**src/rtl/button_event.sv**
```systemverilog
// Turns a debounced button level into registered single-cycle press/release/short/long/repeat events.
// One cycle from sample to output; a level held through reset is ignored until it is seen released.
module button_event #(
  parameter int LONG_CYCLES   = 1000,
  parameter int REPEAT_CYCLES = 250,
  parameter int CNT_W         = 16,
  parameter bit ACTIVE_LOW    = 1'b0,
  parameter bit REPEAT_EN     = 1'b1
) (
  input  logic clk,
  input  logic rst,
  input  logic i_d,
  output logic o_press,
  output logic o_release,
  output logic o_short,
  output logic o_long,
  output logic o_repeat,
  output logic o_held
);

  typedef enum logic [1:0] {WAIT_LOW, IDLE, PRESSED, LONG} state_t;

  localparam logic [CNT_W-1:0] LC = LONG_CYCLES[CNT_W-1:0];
  localparam logic [CNT_W-1:0] RC = REPEAT_CYCLES[CNT_W-1:0];

  state_t           r_state;
  state_t           w_state_nxt;
  logic [CNT_W-1:0] r_hold_cnt;
  logic [CNT_W-1:0] w_hold_nxt;
  logic [CNT_W-1:0] r_rep_cnt;
  logic [CNT_W-1:0] w_rep_nxt;
  logic [CNT_W-1:0] w_hold_inc;
  logic [CNT_W-1:0] w_rep_inc;
  logic             w_p;
  logic             w_press_nxt;
  logic             w_release_nxt;
  logic             w_short_nxt;
  logic             w_long_nxt;
  logic             w_repeat_nxt;
  logic             w_held_nxt;

  assign w_p        = i_d ^ ACTIVE_LOW;
  assign w_hold_inc = r_hold_cnt + CNT_W'(1);
  assign w_rep_inc  = r_rep_cnt + CNT_W'(1);

  always_comb begin
    w_state_nxt   = r_state;
    w_hold_nxt    = r_hold_cnt;
    w_rep_nxt     = r_rep_cnt;
    w_press_nxt   = 1'b0;
    w_release_nxt = 1'b0;
    w_short_nxt   = 1'b0;
    w_long_nxt    = 1'b0;
    w_repeat_nxt  = 1'b0;
    case (r_state)
      WAIT_LOW: begin
        if (!w_p) w_state_nxt = IDLE;
      end
      IDLE: begin
        if (w_p) begin
          w_state_nxt = PRESSED;
          w_hold_nxt  = CNT_W'(1);
          w_rep_nxt   = '0;
          w_press_nxt = 1'b1;
        end
      end
      PRESSED: begin
        if (w_p) begin
          w_hold_nxt = w_hold_inc;
          if (w_hold_inc == LC) begin
            w_state_nxt = LONG;
            w_long_nxt  = 1'b1;
            w_rep_nxt   = '0;
          end
        end else begin
          w_state_nxt   = IDLE;
          w_hold_nxt    = '0;
          w_release_nxt = 1'b1;
          w_short_nxt   = 1'b1;
        end
      end
      LONG: begin
        // hold count is frozen here; only the bounded repeat counter runs
        if (w_p) begin
          if (w_rep_inc == RC) begin
            w_rep_nxt    = '0;
            w_repeat_nxt = REPEAT_EN;
          end else begin
            w_rep_nxt = w_rep_inc;
          end
        end else begin
          w_state_nxt   = IDLE;
          w_hold_nxt    = '0;
          w_rep_nxt     = '0;
          w_release_nxt = 1'b1;
        end
      end
      default: w_state_nxt = WAIT_LOW;
    endcase
    w_held_nxt = (w_state_nxt == PRESSED) || (w_state_nxt == LONG);
  end

  always_ff @(posedge clk) begin
    if (rst) begin
      r_state    <= WAIT_LOW;
      r_hold_cnt <= '0;
      r_rep_cnt  <= '0;
      o_press    <= 1'b0;
      o_release  <= 1'b0;
      o_short    <= 1'b0;
      o_long     <= 1'b0;
      o_repeat   <= 1'b0;
      o_held     <= 1'b0;
    end else begin
      r_state    <= w_state_nxt;
      r_hold_cnt <= w_hold_nxt;
      r_rep_cnt  <= w_rep_nxt;
      o_press    <= w_press_nxt;
      o_release  <= w_release_nxt;
      o_short    <= w_short_nxt;
      o_long     <= w_long_nxt;
      o_repeat   <= w_repeat_nxt;
      o_held     <= w_held_nxt;
    end
  end

endmodule

```
**config.mk**
```make
export PLATFORM = asap7
export DESIGN_NAME = button_event
export DESIGN_NICKNAME = d
export VERILOG_FILES = /design/src/rtl/button_event.sv
export SDC_FILE = /design/constraint.sdc
export NUM_CORES = 1
export LEC_CHECK = 0
export ABC_AREA = 0
export BUFFER_PORTS_ARGS = -buffer_cell BUFx2_ASAP7_75t_R
export CAP_MARGIN = 20
export CORE_MARGIN = 0.75
export CORE_UTILIZATION = 55
export CORNER = BC
export CTS_CLUSTER_DIAMETER = 25
export CTS_CLUSTER_SIZE = 28
export DETAILED_ROUTE_END_ITERATION = 16
export PLACE_DENSITY = 0.74
export SLEW_MARGIN = 20
export SYNTH_ARGS = -nofsm -noshare
export SYNTH_HDL_FRONTEND = slang
export SYNTH_SLANG_ARGS = --single-unit
export TNS_END_PERCENT = 20
```
**constraint.sdc**
```tcl
# times in ps, capacitances in fF
create_clock -name clk -period 580 [get_ports clk]
set_input_delay 29 -clock clk [delete_from_list [all_inputs] [get_ports clk]]
set_output_delay 29 -clock clk [all_outputs]
set_load 2 [all_outputs]
```
**asap7_excerpts/config.mk**
```make
# Some lines of asap7/config.mk
# The design's config.mk overrides what is set with ?=.
export DONT_USE_CELLS          = *x1p*_ASAP7* *xp*_ASAP7*
export DONT_USE_CELLS          += SDF* ICG*
export IO_PLACER_H             ?= M4
export IO_PLACER_V             ?= M5
export PLACE_DENSITY ?= 0.60
export MIN_ROUTING_LAYER       ?= M2
export MIN_CLK_ROUTING_LAYER   ?= M4
export MAX_ROUTING_LAYER       ?= M7
```
**asap7_excerpts/tech.lef**
```lef
# Some lines of asap7/lef/asap7_tech_1x_201209.lef
LAYER M1
  TYPE ROUTING ;
  DIRECTION VERTICAL ;
  PITCH 0.036 ;
  WIDTH 0.018 ;
END M1
LAYER M2
  TYPE ROUTING ;
  DIRECTION HORIZONTAL ;
  WIDTH 0.018 ;
  PITCH 0.045 0.036 ;
END M2
LAYER M3
  TYPE ROUTING ;
  DIRECTION VERTICAL ;
  PITCH 0.036 ;
  WIDTH 0.018 ;
END M3
LAYER M4
  TYPE ROUTING ;
  DIRECTION HORIZONTAL ;
  PITCH 0.048 ;
  WIDTH 0.024 ;
END M4
LAYER M5
  TYPE ROUTING ;
  DIRECTION VERTICAL ;
  PITCH 0.048 ;
  WIDTH 0.024 ;
END M5
LAYER M6
  TYPE ROUTING ;
  DIRECTION HORIZONTAL ;
  PITCH 0.064 ;
  WIDTH 0.032 ;
END M6
LAYER M7
  TYPE ROUTING ;
  DIRECTION VERTICAL ;
  PITCH 0.064 ;
  WIDTH 0.032 ;
  TYPE ROUTING ;
  DIRECTION VERTICAL ;
END M7
# Some lines of asap7/lef/asap7sc7p5t_28_R_1x_220121a.lef
SITE asap7sc7p5t
  CLASS CORE ;
  SIZE 0.054 BY 0.270 ;
END asap7sc7p5t
```
**asap7_excerpts/setRC.tcl**
```tcl
# Some lines of asap7/setRC.tcl
# Resistance in kohm and capacitance in fF, per um of wire. Final timing uses extracted values instead.
set_layer_rc -layer M2 -resistance 4.62311E-02 -capacitance 1.84542E-01
set_layer_rc -layer M3 -resistance 3.63251E-02 -capacitance 1.53955E-01
set_layer_rc -layer M4 -resistance 2.03083E-02 -capacitance 1.89434E-01
set_layer_rc -layer M5 -resistance 1.93005E-02 -capacitance 1.71593E-01
set_layer_rc -layer M6 -resistance 1.18619E-02 -capacitance 1.76146E-01
set_layer_rc -layer M7 -resistance 1.25311E-02 -capacitance 1.47030E-01
set_wire_rc -signal -resistance 3.23151E-02 -capacitance 1.73323E-01
set_wire_rc -clock -resistance 5.13971E-02 -capacitance 1.44549E-01
```
**asap7_excerpts/cells.lib**
```liberty
/* Excerpt of the cell library that the flow read, with its values unchanged. It holds, for a
   selection of cell families, the type with the most instances after synthesis (run 1). It also
   covers part of the worst setup path after synthesis (run 1). Some of that path's arcs have their
   delay table, with only the index points near the path's slews and loads. The other tables are
   samples, cut to their first index points. All files have the units and conditions of the first.
   Other cells, attributes and tables are omitted. */
/* asap7/lib/NLDM/asap7sc7p5t_AO_RVT_FF_nldm_211120.lib.gz */
library (asap7sc7p5t_AO_RVT_FF_nldm_211120) {
  delay_model : table_lookup;
  capacitive_load_unit (1,ff);
  leakage_power_unit : "1pW";
  time_unit : "1ps";
  voltage_unit : "1V";
  input_threshold_pct_fall : 50;
  input_threshold_pct_rise : 50;
  nom_temperature : 0;
  nom_voltage : 0.77;
  output_threshold_pct_fall : 50;
  output_threshold_pct_rise : 50;
  slew_lower_threshold_pct_fall : 10;
  slew_lower_threshold_pct_rise : 10;
  slew_upper_threshold_pct_fall : 90;
  slew_upper_threshold_pct_rise : 90;
  operating_conditions (PVT_0P77V_0C) {
    process : 1;
    temperature : 0;
    voltage : 0.77;
  }
  lu_table_template (delay_template_7x7_x1) {
    variable_1 : input_net_transition;
    variable_2 : total_output_net_capacitance;
  }
  power_lut_template (power_template_7x7_x1) {
    variable_1 : input_transition_time;
    variable_2 : total_output_net_capacitance;
  }
  cell (AO21x1_ASAP7_75t_R) {
    area : 0.08748;
    leakage_power () {
      value : 82.0151;
    }
    pin (Y) {
      direction : output;
      function : "(A1 * A2) + (B)";
      internal_power () {
        related_pin : "B";
        when : "(!A1 * !A2)";
        rise_power (power_template_7x7_x1) {
          index_1 ("5, 10");
          index_2 ("0.72, 1.44");
          values ( \
            "0.124563, 0.130423", \
            "0.118582, 0.123404" \
          );
        }
      }
    }
    pin (A1) {
      direction : input;
      capacitance : 0.620008;
      rise_capacitance : 0.620008;
      fall_capacitance : 0.611597;
    }
    pin (A2) {
      direction : input;
      capacitance : 0.634173;
      rise_capacitance : 0.634173;
      fall_capacitance : 0.634001;
    }
    pin (B) {
      direction : input;
      capacitance : 0.634463;
      rise_capacitance : 0.626818;
      fall_capacitance : 0.634463;
    }
  }
  cell (AO21x2_ASAP7_75t_R) {
    area : 0.10206;
    pin (Y) {
      direction : output;
      function : "(A1 * A2) + (B)";
      timing () {
        related_pin : "A1";
        timing_sense : positive_unate;
        timing_type : combinational;
        cell_rise (delay_template_7x7_x1) {
          index_1 ("10, 20, 40");
          index_2 ("1.44, 2.88");
          values ( \
            "15.9073, 18.4379", \
            "17.6515, 20.1772", \
            "20.2086, 22.7785" \
          );
        }
      }
    }
    pin (A1) {
      direction : input;
      capacitance : 0.619635;
      rise_capacitance : 0.619635;
      fall_capacitance : 0.612907;
    }
    pin (A2) {
      direction : input;
      capacitance : 0.635558;
      rise_capacitance : 0.635482;
      fall_capacitance : 0.635558;
    }
    pin (B) {
      direction : input;
      capacitance : 0.635811;
      rise_capacitance : 0.628616;
      fall_capacitance : 0.635811;
    }
  }
}
/* asap7/lib/NLDM/asap7sc7p5t_INVBUF_RVT_FF_nldm_220122.lib.gz */
library (asap7sc7p5t_INVBUF_RVT_FF_nldm_211120) {
  lu_table_template (delay_template_7x7_x1) {
    variable_1 : input_net_transition;
    variable_2 : total_output_net_capacitance;
  }
  cell (BUFx3_ASAP7_75t_R) {
    area : 0.08748;
    pin (Y) {
      direction : output;
      function : "A";
      timing () {
        related_pin : "A";
        timing_sense : positive_unate;
        timing_type : combinational;
        cell_fall (delay_template_7x7_x1) {
          index_1 ("10, 20, 40");
          index_2 ("2.88, 5.76, 11.52");
          values ( \
            "15.4008, 18.1104, 22.91", \
            "18.4813, 21.196, 26.0084", \
            "23.1935, 26.0286, 30.9357" \
          );
        }
      }
    }
    pin (A) {
      direction : input;
      capacitance : 0.693513;
      rise_capacitance : 0.693366;
      fall_capacitance : 0.693513;
    }
  }
  cell (BUFx4f_ASAP7_75t_R) {
    area : 0.11664;
    pin (Y) {
      direction : output;
      function : "A";
      timing () {
        related_pin : "A";
        timing_sense : positive_unate;
        timing_type : combinational;
        cell_rise (delay_template_7x7_x1) {
          index_1 ("5, 10, 20");
          index_2 ("2.88, 5.76, 11.52");
          values ( \
            "12.3425, 14.6753, 18.7598", \
            "13.8758, 16.171, 20.2855", \
            "16.5135, 18.815, 22.9114" \
          );
        }
      }
    }
    pin (A) {
      direction : input;
      capacitance : 1.08995;
      rise_capacitance : 1.08995;
      fall_capacitance : 1.08939;
    }
  }
  cell (INVx1_ASAP7_75t_R) {
    area : 0.04374;
    leakage_power () {
      value : 32.6162;
    }
    pin (Y) {
      direction : output;
      function : "!A";
    }
    pin (A) {
      direction : input;
      capacitance : 0.683716;
      rise_capacitance : 0.683678;
      fall_capacitance : 0.683716;
    }
  }
}
/* asap7/lib/NLDM/asap7sc7p5t_OA_RVT_FF_nldm_211120.lib.gz */
library (asap7sc7p5t_OA_RVT_FF_nldm_211120) {
  cell (OA21x2_ASAP7_75t_R) {
    area : 0.10206;
    leakage_power () {
      value : 118.393;
    }
    pin (Y) {
      direction : output;
      function : "(A1 * B) + (A2 * B)";
    }
    pin (A1) {
      direction : input;
      capacitance : 0.618357;
      rise_capacitance : 0.61012;
      fall_capacitance : 0.618357;
    }
    pin (A2) {
      direction : input;
      capacitance : 0.64849;
      rise_capacitance : 0.64849;
      fall_capacitance : 0.648421;
    }
    pin (B) {
      direction : input;
      capacitance : 0.636321;
      rise_capacitance : 0.636321;
      fall_capacitance : 0.629252;
    }
  }
}
/* asap7/lib/NLDM/asap7sc7p5t_SIMPLE_RVT_FF_nldm_211120.lib.gz */
library (asap7sc7p5t_SIMPLE_RVT_FF_nldm_250407) {
  lu_table_template (delay_template_7x7) {
    variable_1 : input_net_transition;
    variable_2 : total_output_net_capacitance;
  }
  cell (AND5x1_ASAP7_75t_R) {
    area : 0.11664;
    pin (Y) {
      direction : output;
      function : "(A * B * C * D * E)";
      timing () {
        related_pin : "E";
        timing_sense : positive_unate;
        timing_type : combinational;
        cell_rise (delay_template_7x7) {
          index_1 ("5, 10, 20");
          index_2 ("5.76, 11.52");
          values ( \
            "43.2578, 59.1709", \
            "43.8972, 59.8088", \
            "44.9093, 60.8201" \
          );
        }
      }
    }
    pin (A) {
      direction : input;
      capacitance : 0.565781;
      rise_capacitance : 0.563914;
      fall_capacitance : 0.565781;
    }
    pin (B) {
      direction : input;
      capacitance : 0.521039;
      rise_capacitance : 0.521039;
      fall_capacitance : 0.510908;
    }
    pin (C) {
      direction : input;
      capacitance : 0.519626;
      rise_capacitance : 0.519626;
      fall_capacitance : 0.508592;
    }
    pin (D) {
      direction : input;
      capacitance : 0.519304;
      rise_capacitance : 0.519304;
      fall_capacitance : 0.507665;
    }
    pin (E) {
      direction : input;
      capacitance : 0.560405;
      rise_capacitance : 0.560405;
      fall_capacitance : 0.547897;
    }
  }
  cell (OR4x1_ASAP7_75t_R) {
    area : 0.10206;
    pin (Y) {
      direction : output;
      function : "(A) + (B) + (C) + (D)";
      timing () {
        related_pin : "A";
        timing_sense : positive_unate;
        timing_type : combinational;
        cell_fall (delay_template_7x7) {
          index_1 ("20, 40, 80");
          index_2 ("0.72, 1.44");
          values ( \
            "25.4538, 28.3186", \
            "30.3312, 33.297", \
            "37.6556, 40.5978" \
          );
        }
      }
    }
    pin (A) {
      direction : input;
      capacitance : 0.65693;
      rise_capacitance : 0.65693;
      fall_capacitance : 0.65538;
    }
    pin (B) {
      direction : input;
      capacitance : 0.613645;
      rise_capacitance : 0.602144;
      fall_capacitance : 0.613645;
    }
    pin (C) {
      direction : input;
      capacitance : 0.612334;
      rise_capacitance : 0.599666;
      fall_capacitance : 0.612334;
    }
    pin (D) {
      direction : input;
      capacitance : 0.630443;
      rise_capacitance : 0.61667;
      fall_capacitance : 0.630443;
    }
  }
  cell (XNOR2x2_ASAP7_75t_R) {
    area : 0.16038;
    pin (Y) {
      direction : output;
      function : "(A * B) + (!A * !B)";
      timing () {
        related_pin : "B";
        timing_sense : non_unate;
        timing_type : combinational;
        cell_rise (delay_template_7x7) {
          index_1 ("10, 20");
          index_2 ("1.44, 2.88");
          values ( \
            "21.748, 24.0141", \
            "24.3823, 26.647" \
          );
        }
      }
    }
    pin (A) {
      direction : input;
      capacitance : 1.08224;
      rise_capacitance : 1.07583;
      fall_capacitance : 1.08224;
    }
    pin (B) {
      direction : input;
      capacitance : 1.01434;
      rise_capacitance : 1.01434;
      fall_capacitance : 0.918217;
    }
  }
}
/* asap7/lib/NLDM/asap7sc7p5t_SEQ_RVT_FF_nldm_220123.lib */
library (asap7sc7p5t_SEQ_RVT_FF_nldm_220123) {
  lu_table_template (delay_template_7x7) {
    variable_1 : input_net_transition;
    variable_2 : total_output_net_capacitance;
  }
  power_lut_template (passive_power_template_7x1) {
    variable_1 : input_transition_time;
  }
  cell (DFFHQNx1_ASAP7_75t_R) {
    area : 0.2916;
    leakage_power () {
      value : 150.698;
    }
    pin (QN) {
      direction : output;
      function : "IQN";
      timing () {
        related_pin : "CLK";
        timing_sense : non_unate;
        timing_type : rising_edge;
        cell_fall (delay_template_7x7) {
          index_1 ("5, 10");
          index_2 ("2.88, 5.76");
          values ( \
            "41.5655, 50.4255", \
            "43.095, 51.954" \
          );
        }
      }
    }
    pin (CLK) {
      direction : input;
      capacitance : 0.52201;
      rise_capacitance : 0.517449;
      fall_capacitance : 0.52201;
      internal_power () {
        when : "(!D * !QN)";
        fall_power (passive_power_template_7x1) {
          index_1 ("5, 10, 20");
          values ( \
            "0.729938, 0.724046, 0.718802" \
          );
        }
      }
    }
    pin (D) {
      direction : input;
      capacitance : 0.62135;
      rise_capacitance : 0.62135;
      fall_capacitance : 0.619256;
    }
    ff (IQN,IQNN) {
      clocked_on : "CLK";
      next_state : "!D";
    }
  }
}
```
# Yosys cells after proc, flatten, opt, wreduce, memory -nomap -nowiden
# Index checks and enable logic that the tools add are counted.
# W data, S select, Z words.
# classes
n_addsub	2
n_shift	0
n_div	0
order_cmp	0
n_mux	19
n_eq_ne	11
mul	0
bitwise	5
n_reduce_logical	12
# op_table
op	count
$mux W16	8
$pmux W16 S3	2
$add A16 B1 Y16 const B	2
$eq A16 B10 Y1 const B	1
$eq A16 B8 Y1 const B	1
$reduce_or A2 Y1	5
$eq A2 B2 Y1 const B	4
$mux W2	4
$ne A2 B2 Y1 const B	4
$pmux W2 S3	1
$reduce_or A3 Y1	2
$not A1 Y1	5
$mux W1	4
$reduce_and A4 Y1	1
$reduce_and A3 Y1	1
$reduce_bool A3 Y1	1
$eq A2 B1 Y1 const B	1
$logic_not A2 Y1	1
$logic_or A1 B1 Y1	1
# totals
mem_bits_rw	0
reg_bits	40
rom_bits	0
out_inout_bits	6
input_bits	3
memories	0
latchBits	0

# Logic depth before layout (Yosys ltp)
# Gate-level depths: netlist (run 1).
# depth
word_depth	7
mapped_depth	9

# Worst setup path after synthesis (run 1)
# No wires, ideal clock.
# synth_path
path_kind	register to register
start	register r_hold_cnt[0]
end	register r_rep_cnt[7]
t_required_ps	567.6
setup_ps	12.4
path_buffers	2
period_less_slack_ps	257.6
path_stages_with_launch	10
slack_ps	322.4
arrival_time_ps	245.2
cell_sequence	DFFHQNx1 -> OR4x1 -> BUFx3 -> OR3x1 -> XNOR2x2 -> AND5x1 -> AO21x2 -> BUFx4f -> AND3x1 -> AOI211x1
# synth_via
elab_chain_cells	4
# synth_rtl
item	line_no	source
start, declared	28	logic [CNT_W-1:0] r_hold_cnt;
start signal, assigned	116	r_hold_cnt <= w_hold_nxt;
$add A16 B1 Y16	43	assign w_hold_inc = r_hold_cnt + CNT_W'(1);
$eq A16 B10 Y1	70	if (w_hold_inc == LC) begin
$ne A2 B2 Y1 (no source line)	-	
$reduce_and A4 Y1 (no source line)	-	
end signal, assigned	117	r_rep_cnt <= w_rep_nxt;
end, declared	30	logic [CNT_W-1:0] r_rep_cnt;
# Every way passes these cells.
# A chain may end at the register's enable or synchronous reset.

# Final worst setup path (run 1)
# layout_path
start	register r_hold_cnt[0]
end	register r_rep_cnt[4]
# The elaborated chain is that of the path after synthesis.

# The excerpt's cells in the synthesized netlist (run 1)
# synth_cells_by_type
cell	count	area_um2
DFFHQNx1	39	11.372
INVx1	32	1.400
AO21x1	27	2.362
OA21x2	17	1.735
OR4x1	10	1.021
AND5x1	3	0.350
XNOR2x2	2	0.321
BUFx4f	1	0.117
AO21x2	1	0.102
BUFx3	1	0.087
types not in the excerpt (24)	140	14.507
total	273	33.374

# Cell delays on the worst setup path before layout (run 1)
# No wires, ideal clock.
# synth_launch
path_kind	register to register
launch_clk_at_ps	0.0
# synth_path_arcs
cell	arc	edge_in_out	input_slew_ps	fanout	load_cap_fF	cell_delay_ps
DFFHQNx1	CLK -> QN	rise -> fall	0.0	6	4.96	46.4
OR4x1	A -> Y	fall -> fall	34.5	1	0.69	28.9
BUFx3	A -> Y	fall -> fall	10.2	10	7.06	19.3
OR3x1	A -> Y	fall -> fall	14.8	3	2.77	27.1
XNOR2x2	B -> Y	fall -> rise	18.7	1	0.56	22.7
AND5x1	E -> Y	rise -> rise	6.8	3	2.50	34.5
AO21x2	A1 -> Y	rise -> rise	22.4	4	2.71	20.2
BUFx4f	A -> Y	rise -> rise	12.4	10	8.23	18.6
AND3x1	A -> Y	rise -> rise	15.5	1	0.96	19.6
AOI211x1	B -> Y	rise -> fall	10.9	1	0.62	8.0
# synth_path_end
arrival_time_ps	245.2
t_required_ps	567.6
slack_ps	322.4

==> results.py, run 1 <==
metrics = {
    "status": {
        "status": "finished, final reports clean",
    },
    "power": {
        "vdd.ir_drop.worst_mv": 1.28,
        "power_leakage_uw": 0.0216,
        "combinationalPowerShare_pct": 8.4,
        "p_sw_uw": 46.4,
        "internal_power_uw": 137,
        "clock_power_share_pct": 34.4,
        "seqPwrFrac_pct": 57.2,
        "powerDensity_nw_per_um2": 5220,
        "swShare_pct": 25.3,
    },
    "cells_and_area": {
        "drive_gt1_share_pct": 25.0,
        "area_growth_pct": 5.33,
        "final_util_pct": 59.8,
        "diodes": 0,
        "nNetsFinal": 278,
    },
    "synthesis": {
        "yosysUniqueCellTypes": 34,
        "synthCells": 273,
        "synth_nets": 276,
        "ys_warn_count": 1,
        "synth.area.top_cells": "DFFHQNx1 34%, AO21x1 7.1%, OA21x2 5.2%, AOI21x1 4.9%, OR3x1 4.5%",
        "synth_ff_type": "DFFHQNx1",
        "synth_largest_area_cell": "DFFHQNx1",
        "synthArstFlopShare_pct": 0,
        "synth_seq_area_share_pct": 34.1,
        "synth_area_um2": 33.4,
        "synthTopCellsByCount": "39 x DFFHQNx1, 32 x INVx1, 27 x AO21x1",
        "synth.most_common_cell": "DFFHQNx1",
        "avgSynthCellArea_um2": 0.122,
        "ys_seq_elements": 39,
        "yosysTopAreaCellShare_pct": 34.1,
    },
    "placement": {
        "place.gp.congestion": 0.549,
        "dp_hpwl_um": 365,
        "port_buffers": 8,
    },
    "cts": {
        "cts_buffers": 5,
        "hold_buffers": 0,
        "cts_setup_buffers": 0,
        "clockRootBuffer": "BUFx2",
        "cts_resized": 0,
        "clk_latency_ps": 40,
        "h-tree-depth": 2,
        "clock-sinks": 39,
        "cts_tree": "built",
        "clk_pin_slew_worst_paths_ps": 28,
        "ctsLongestPathBuffers": 2,
    },
    "timing": {
        "setup_tns_ps": 0,
        "drv_slew": 0,
        "rsz0062_at_grt": "false",
        "fin_crit_ps": 285,
        "finalHoldViolCount": 0,
        "timing.slew.headroom_pct": 65.0,
        "max_freq_mhz": 3510,
        "fin_worst_skew_ps": 4.05,
        "worstMarginPinSlew_ps": 112,
        "fin_crit_sh_pct": 49.1,
        "setup_violations": 0,
    },
    "global_route": {
        "grt_pass1_wl_um": 912,
        "grt_overflow_total": 0,
        "grt_max_degree": 20,
        "grt_usage_pct": 7.91,
        "grt_pass1_vias": 2158,
    },
    "critical_path": {
        "worst_ep_arrival_time_ps": 312,
        "startpoint_type": "flip-flop",
        "path_cells": "OR4x1, OR4x1, AO22x1, OA211x2, AO21x2, OA211x2, AOI211x1",
        "crit_type": "flip-flop to flip-flop",
        "crit_fanout": 13,
        "required_ps": 607,
        "max_stage_delay_ps": 55,
        "critPathSlowestCell": "DFFHQNx1",
        "crit_path_end_kind": "flip-flop",
    },
    "detailed_routing": {
        "drt-initial-drc-count": 33,
        "antenna_left": 0,
        "dr.pass1.iters": 2,
        "routed_via_density": 7.02,
        "wl_per_cell_um": 1.59,
        "post-route-drc-count": 0,
        "vias": 2332,
        "wl_um": 529,
    },
    "die": {
        "ios": 9,
        "die_h_um": 9.29,
        "start_util_pct": 56.8,
        "die_area_um2": 86.3,
        "die_width_um": 9.29,
        "num_rows": 28,
        "coreArea_um2": 58.8,
    },
    "worst_hold_path": {
        "hold_path.class": "input port to flip-flop",
    },
    "run": {
        "maxCapViolCount": 0,
    },
}
## critical path, delay by kind of cell, from the launching register on
kind	cells	cell delay, ps
AO/OA/AOI/OAI	5	127
AND/OR/NAND/NOR	2	87
flip-flops	1	55
## per-layer routing
metal,share of wire [%],vias to the layer above,GRT usage (%),wire [µm]
M7,0,-,0,0
M6,0,0,0,0
M5,1.5,0,2.16,8
M4,7.8,10,2.35,41
M3,49,109,15.7,258
M2,42,1240,18.1,221
M1,-,973,-,-
## power groups by stage
stage / Combinational (µW) / Clock [µW] / Sequential (µW)
5_1_grt: 16.1 / 67.5 / 105
2_1_floorplan: 14.8 / 0 / 109
3_5_place_dp: 15.3 / 0 / 109
4_1_cts: 15.4 / 64.4 / 105
3_3_place_gp: 15.3 / 0 / 109
6_report: 15.4 / 63.2 / 105
## placed cells by master, fill, tap and decap left out, types with 11 or more instances in the layout
cell / Yosys / routed
DFFHQNx1: 39 / 39
NOR2x1: 11 / 11
AND3x1: 12 / 12
OA21x2: 17 / 17
BUFx2: 8 / 13
OR3x1: 17 / 17
AO21x1: 27 / 27
INVx1: 32 / 32
OR2x2: 11 / 11
OAI21x1: 11 / 11
AOI21x1: 14 / 14
## final cells by class
cell class | count | area, µm²
Clock buffer | 7 | 0.714
Fill cell | 310 | 23.6
Sequential cell | 39 | 11.4
Tap cell | 56 | 1.63
Multi-Input combinational cell | 189 | 19.4
Timing Repair Buffer | 8 | 0.583
Clock inverter | 1 | 0.0729
Inverter | 32 | 1.40
## worst paths after layout
kind	startpoint	depth (start not counted)	slack, ps	end
min	i_d	2	16	o_press
max reg2reg	r_hold_cnt[0]	7	295	r_rep_cnt[4]
min reg2reg	r_hold_cnt[15]	1	39	r_hold_cnt[15]
max	r_hold_cnt[0]	7	295	r_rep_cnt[4]
## kinds of logic (layout without fill, tap and decap cells)
| family | count (synthesis) | in the layout | synth area share (%) |
|---|---|---|---|
| DFF | 39 | 39 | 34.1 |
| buffers and inverters | 45 | 48 | 7.86 |
| AOI/OAI and AO/OA | 88 | 88 | 28.9 |
| xor gates and xnor gates | 2 | 2 | 0.961 |
| and+or+nand+nor | 99 | 99 | 28.2 |
## through the flow
| stage | cell area, µm² | hold WS (ps) | total power, µW | worst slack [ps] | cells |
|---|---|---|---|---|---|
| detailed placement | 34.4 | 37.6 | 124 | 299 | 324 |
| CTS | 35.2 | 13.1 | 185 | 297 | 332 |
| global placement | 34.4 | 38.3 | 124 | 303 | 324 |
| global route | 35.2 | 13.1 | 189 | 286 | 332 |
| floorplan | 33.4 | 36.5 | 124 | 322 | 273 |
| finish | 35.2 | 16.1 | 184 | 295 | 332 |
## sequential cells by signal, indices dropped and copies added, names as in the netlist
register / flops
o_release: 1
o_held: 1
o_press: 1
o_short: 1
o_long: 1
o_repeat: 1
r_rep_cnt: 16
r_state: 1
r_hold_cnt: 16
Power figures use the tool's default switching activity.
==> run 2: changes to the inputs <==
ABC_AREA = 1   (was 0)
clock period = 267 ps   (was 580 ps; I/O delays follow)
==> run 2 against run 1 <==
Against the previous run: routed wire length is 13% higher; power grew to 2.6 times the previous value; largest cell class unchanged; global-route usage is 0.32 points higher; hold slack worse by 9.2 ps; clock power grew to 3.6 times the previous value; final area is 20% higher.
==> results.py, run 2 <==
metrics = {
    "status": {
        "status": "finished, final reports clean",
    },
    "die": {
        "num_rows": 30,
        "start_util_pct": 56.9,
        "die_area_um2": 96.4,
        "die_h_um": 9.82,
        "ios": 9,
        "coreArea_um2": 66.9,
        "die_width_um": 9.82,
    },
    "synthesis": {
        "synthTopCellsByCount": "51 x INVx1, 39 x DFFHQNx1, 34 x NOR2x1",
        "synth.area.top_cells": "DFFHQNx1 30%, OAI21x1 8.9%, NOR2x1 7.8%, AOI21x1 6.1%, INVx1 5.9%",
        "synthCells": 307,
        "synth_ff_type": "DFFHQNx1",
        "ys_seq_elements": 39,
        "synth_nets": 310,
        "synthArstFlopShare_pct": 0,
        "synth_seq_area_share_pct": 29.9,
        "synth_largest_area_cell": "DFFHQNx1",
        "synth.most_common_cell": "INVx1",
        "synth_area_um2": 38.1,
        "yosysTopAreaCellShare_pct": 29.9,
        "avgSynthCellArea_um2": 0.124,
        "ys_warn_count": 1,
        "yosysUniqueCellTypes": 33,
    },
    "global_route": {
        "grt_max_degree": 18,
        "grt_pass1_wl_um": 1040,
        "grt_usage_pct": 8.24,
        "grt_pass1_vias": 2319,
        "grt_overflow_total": 0,
    },
    "cells_and_area": {
        "final_common_cell": "INVx1",
        "multi_input_area_um2": 23.7,
        "drive_gt1_share_pct": 21.4,
        "nNetsFinal": 329,
        "diodes": 0,
        "layout_common_cells": "51 x INVx1, 39 x DFFHQNx1, 34 x NOR2x1, 29 x OAI21x1, 23 x NAND2x1",
        "fin_cells": 387,
        "area_growth_pct": 10.5,
        "n_fill_cell": 362,
        "largestRegisters": "r_hold_cnt (16), r_rep_cnt (16)",
        "ff_latch_area_um2": 11.4,
    },
    "worst_hold_path": {
        "hold_path.class": "input port to flip-flop",
        "whs_path_depth": 4,
        "hold_start": "i_d",
        "holdPathEnd": "r_state[0]",
    },
    "timing": {
        "timing.slew.headroom_pct": 82.0,
        "fin_crit_sh_pct": 94.0,
        "rsz0062_at_grt": "false",
        "worstMarginPinSlew_ps": 57.7,
        "max_freq_mhz": 3980,
        "finalHoldViolCount": 0,
        "fin_worst_skew_ps": 4.25,
        "setup_tns_ps": 0,
        "drv_slew": 0,
        "fin_crit_ps": 251,
        "setup_violations": 0,
    },
    "power": {
        "vdd.ir_drop.worst_mv": 4.85,
        "power_leakage_uw": 0.0254,
        "powerDensity_nw_per_um2": 11400,
    },
    "cts": {
        "h-tree-depth": 2,
        "cts_setup_buffers": 0,
        "clk_latency_ps": 40,
        "cts_tree": "built",
        "clock-sinks": 39,
        "ctsLongestPathBuffers": 2,
        "cts_buffers": 5,
        "clk_pin_slew_worst_paths_ps": 30,
        "clockRootBuffer": "BUFx2",
    },
    "critical_path": {
        "reg2reg_slack_ps": 16,
        "required_ps": 295,
        "startpoint_type": "flip-flop",
        "worst_ep_arrival_time_ps": 279,
        "reg2reg_from": "r_rep_cnt[1]",
        "crit_path_end_kind": "flip-flop",
        "worstReg2RegEnd": "r_rep_cnt[4]",
        "reg2reg_depth": 10,
        "crit_fanout": 7,
        "crit_type": "flip-flop to flip-flop",
    },
    "detailed_routing": {
        "wl_um": 599,
        "routed_via_density": 6.47,
        "post-route-drc-count": 0,
        "vias": 2502,
        "drt-initial-drc-count": 33,
        "wl_per_cell_um": 1.55,
        "antenna_left": 0,
        "dr.pass1.iters": 4,
    },
    "run": {
        "maxCapViolCount": 0,
    },
    "placement": {
        "placed_cells": 375,
        "dp_hpwl_um": 463,
        "port_buffers": 8,
        "place.gp.congestion": 0.581,
    },
}
run 2: layout make-up:
type	count	share of cell area [%]
Multi-Input combinational cell	210	56.4
Sequential cell	39	27.0
Inverter	52	5.44
Timing Repair Buffer	18	3.47
Tap cell	60	4.16
Clock buffer	8	3.50
run 2: report_power, final:
| group | internal (µW) | switching, µW |
|---|---|---|
| clock | 150 | 80.1 |
| combinational | 8.13 | 18.9 |
| sequential | 220 | 1.55 |
run 2: worst max path at each step:
stage / from / to / slack, ps / depth (start not counted)
after floorplan: r_hold_cnt[0] / r_rep_cnt[3] / 18 / 11
after global placement: r_rep_cnt[1] / r_rep_cnt[1] / 23 / 10
after detailed placement: r_rep_cnt[1] / r_rep_cnt[1] / 16 / 10
after CTS: r_rep_cnt[1] / r_rep_cnt[4] / 10 / 10
after global routing: r_rep_cnt[1] / r_rep_cnt[4] / 7 / 10
final: r_rep_cnt[1] / r_rep_cnt[4] / 16 / 10
run 2: timing repair:
action | 4_1_cts | 5_1_grt
endpoints found under the setup margin | 0 | 2
hold endpoints to repair | 4 | 0
gates resized for setup | 0 | 1
hold buffers | 4 | 0
run 2: kinds of logic (layout without fill, tap and decap cells):
family | count (synthesis) | in the layout | synth area share, %
buf+inv | 58 | 78 | 8.16
compound gates | 78 | 78 | 23.8
xor+xnor | 10 | 10 | 4.29
simple gates | 122 | 122 | 33.9
flops | 39 | 39 | 29.9
run 2: metal layers:
layer  track usage (%)  up-vias  wire length [µm]
M1                   -     1041                 -
M2                20.5     1346               270
M3                15.7      107               278
M4                2.08        8                43
M5                1.57        0                 6
M6                   0        0                 0
M7                   0        -                 0
run 2: critical path, stage by stage, from the launching register on:
cell and delay, ps:
DFFHQNx1 51, NOR2x1 22, NAND2x2 24, NOR3x2 21, NAND2x2 21, NOR2x1 11
XOR2x2 28, NOR2x1 12, NAND2x2 22, OAI21x1 11, AOI21x1 9
run 2: per-stage QoR:
step           cell area [µm²]  setup slack [ps]  util, %  power, µW  hold slack [ps]
6_report                  42.1              15.9     62.9        479             6.88
5_1_grt                   42.1              7.00     62.9        491             5.53
4_1_cts                   41.9              9.60     62.7        482             3.51
3_5_place_dp              40.2              16.5     60.0        256             26.8
3_3_place_gp              40.2              23.1     60.0        257             26.5
2_1_floorplan             38.1              17.9        -        254             9.11
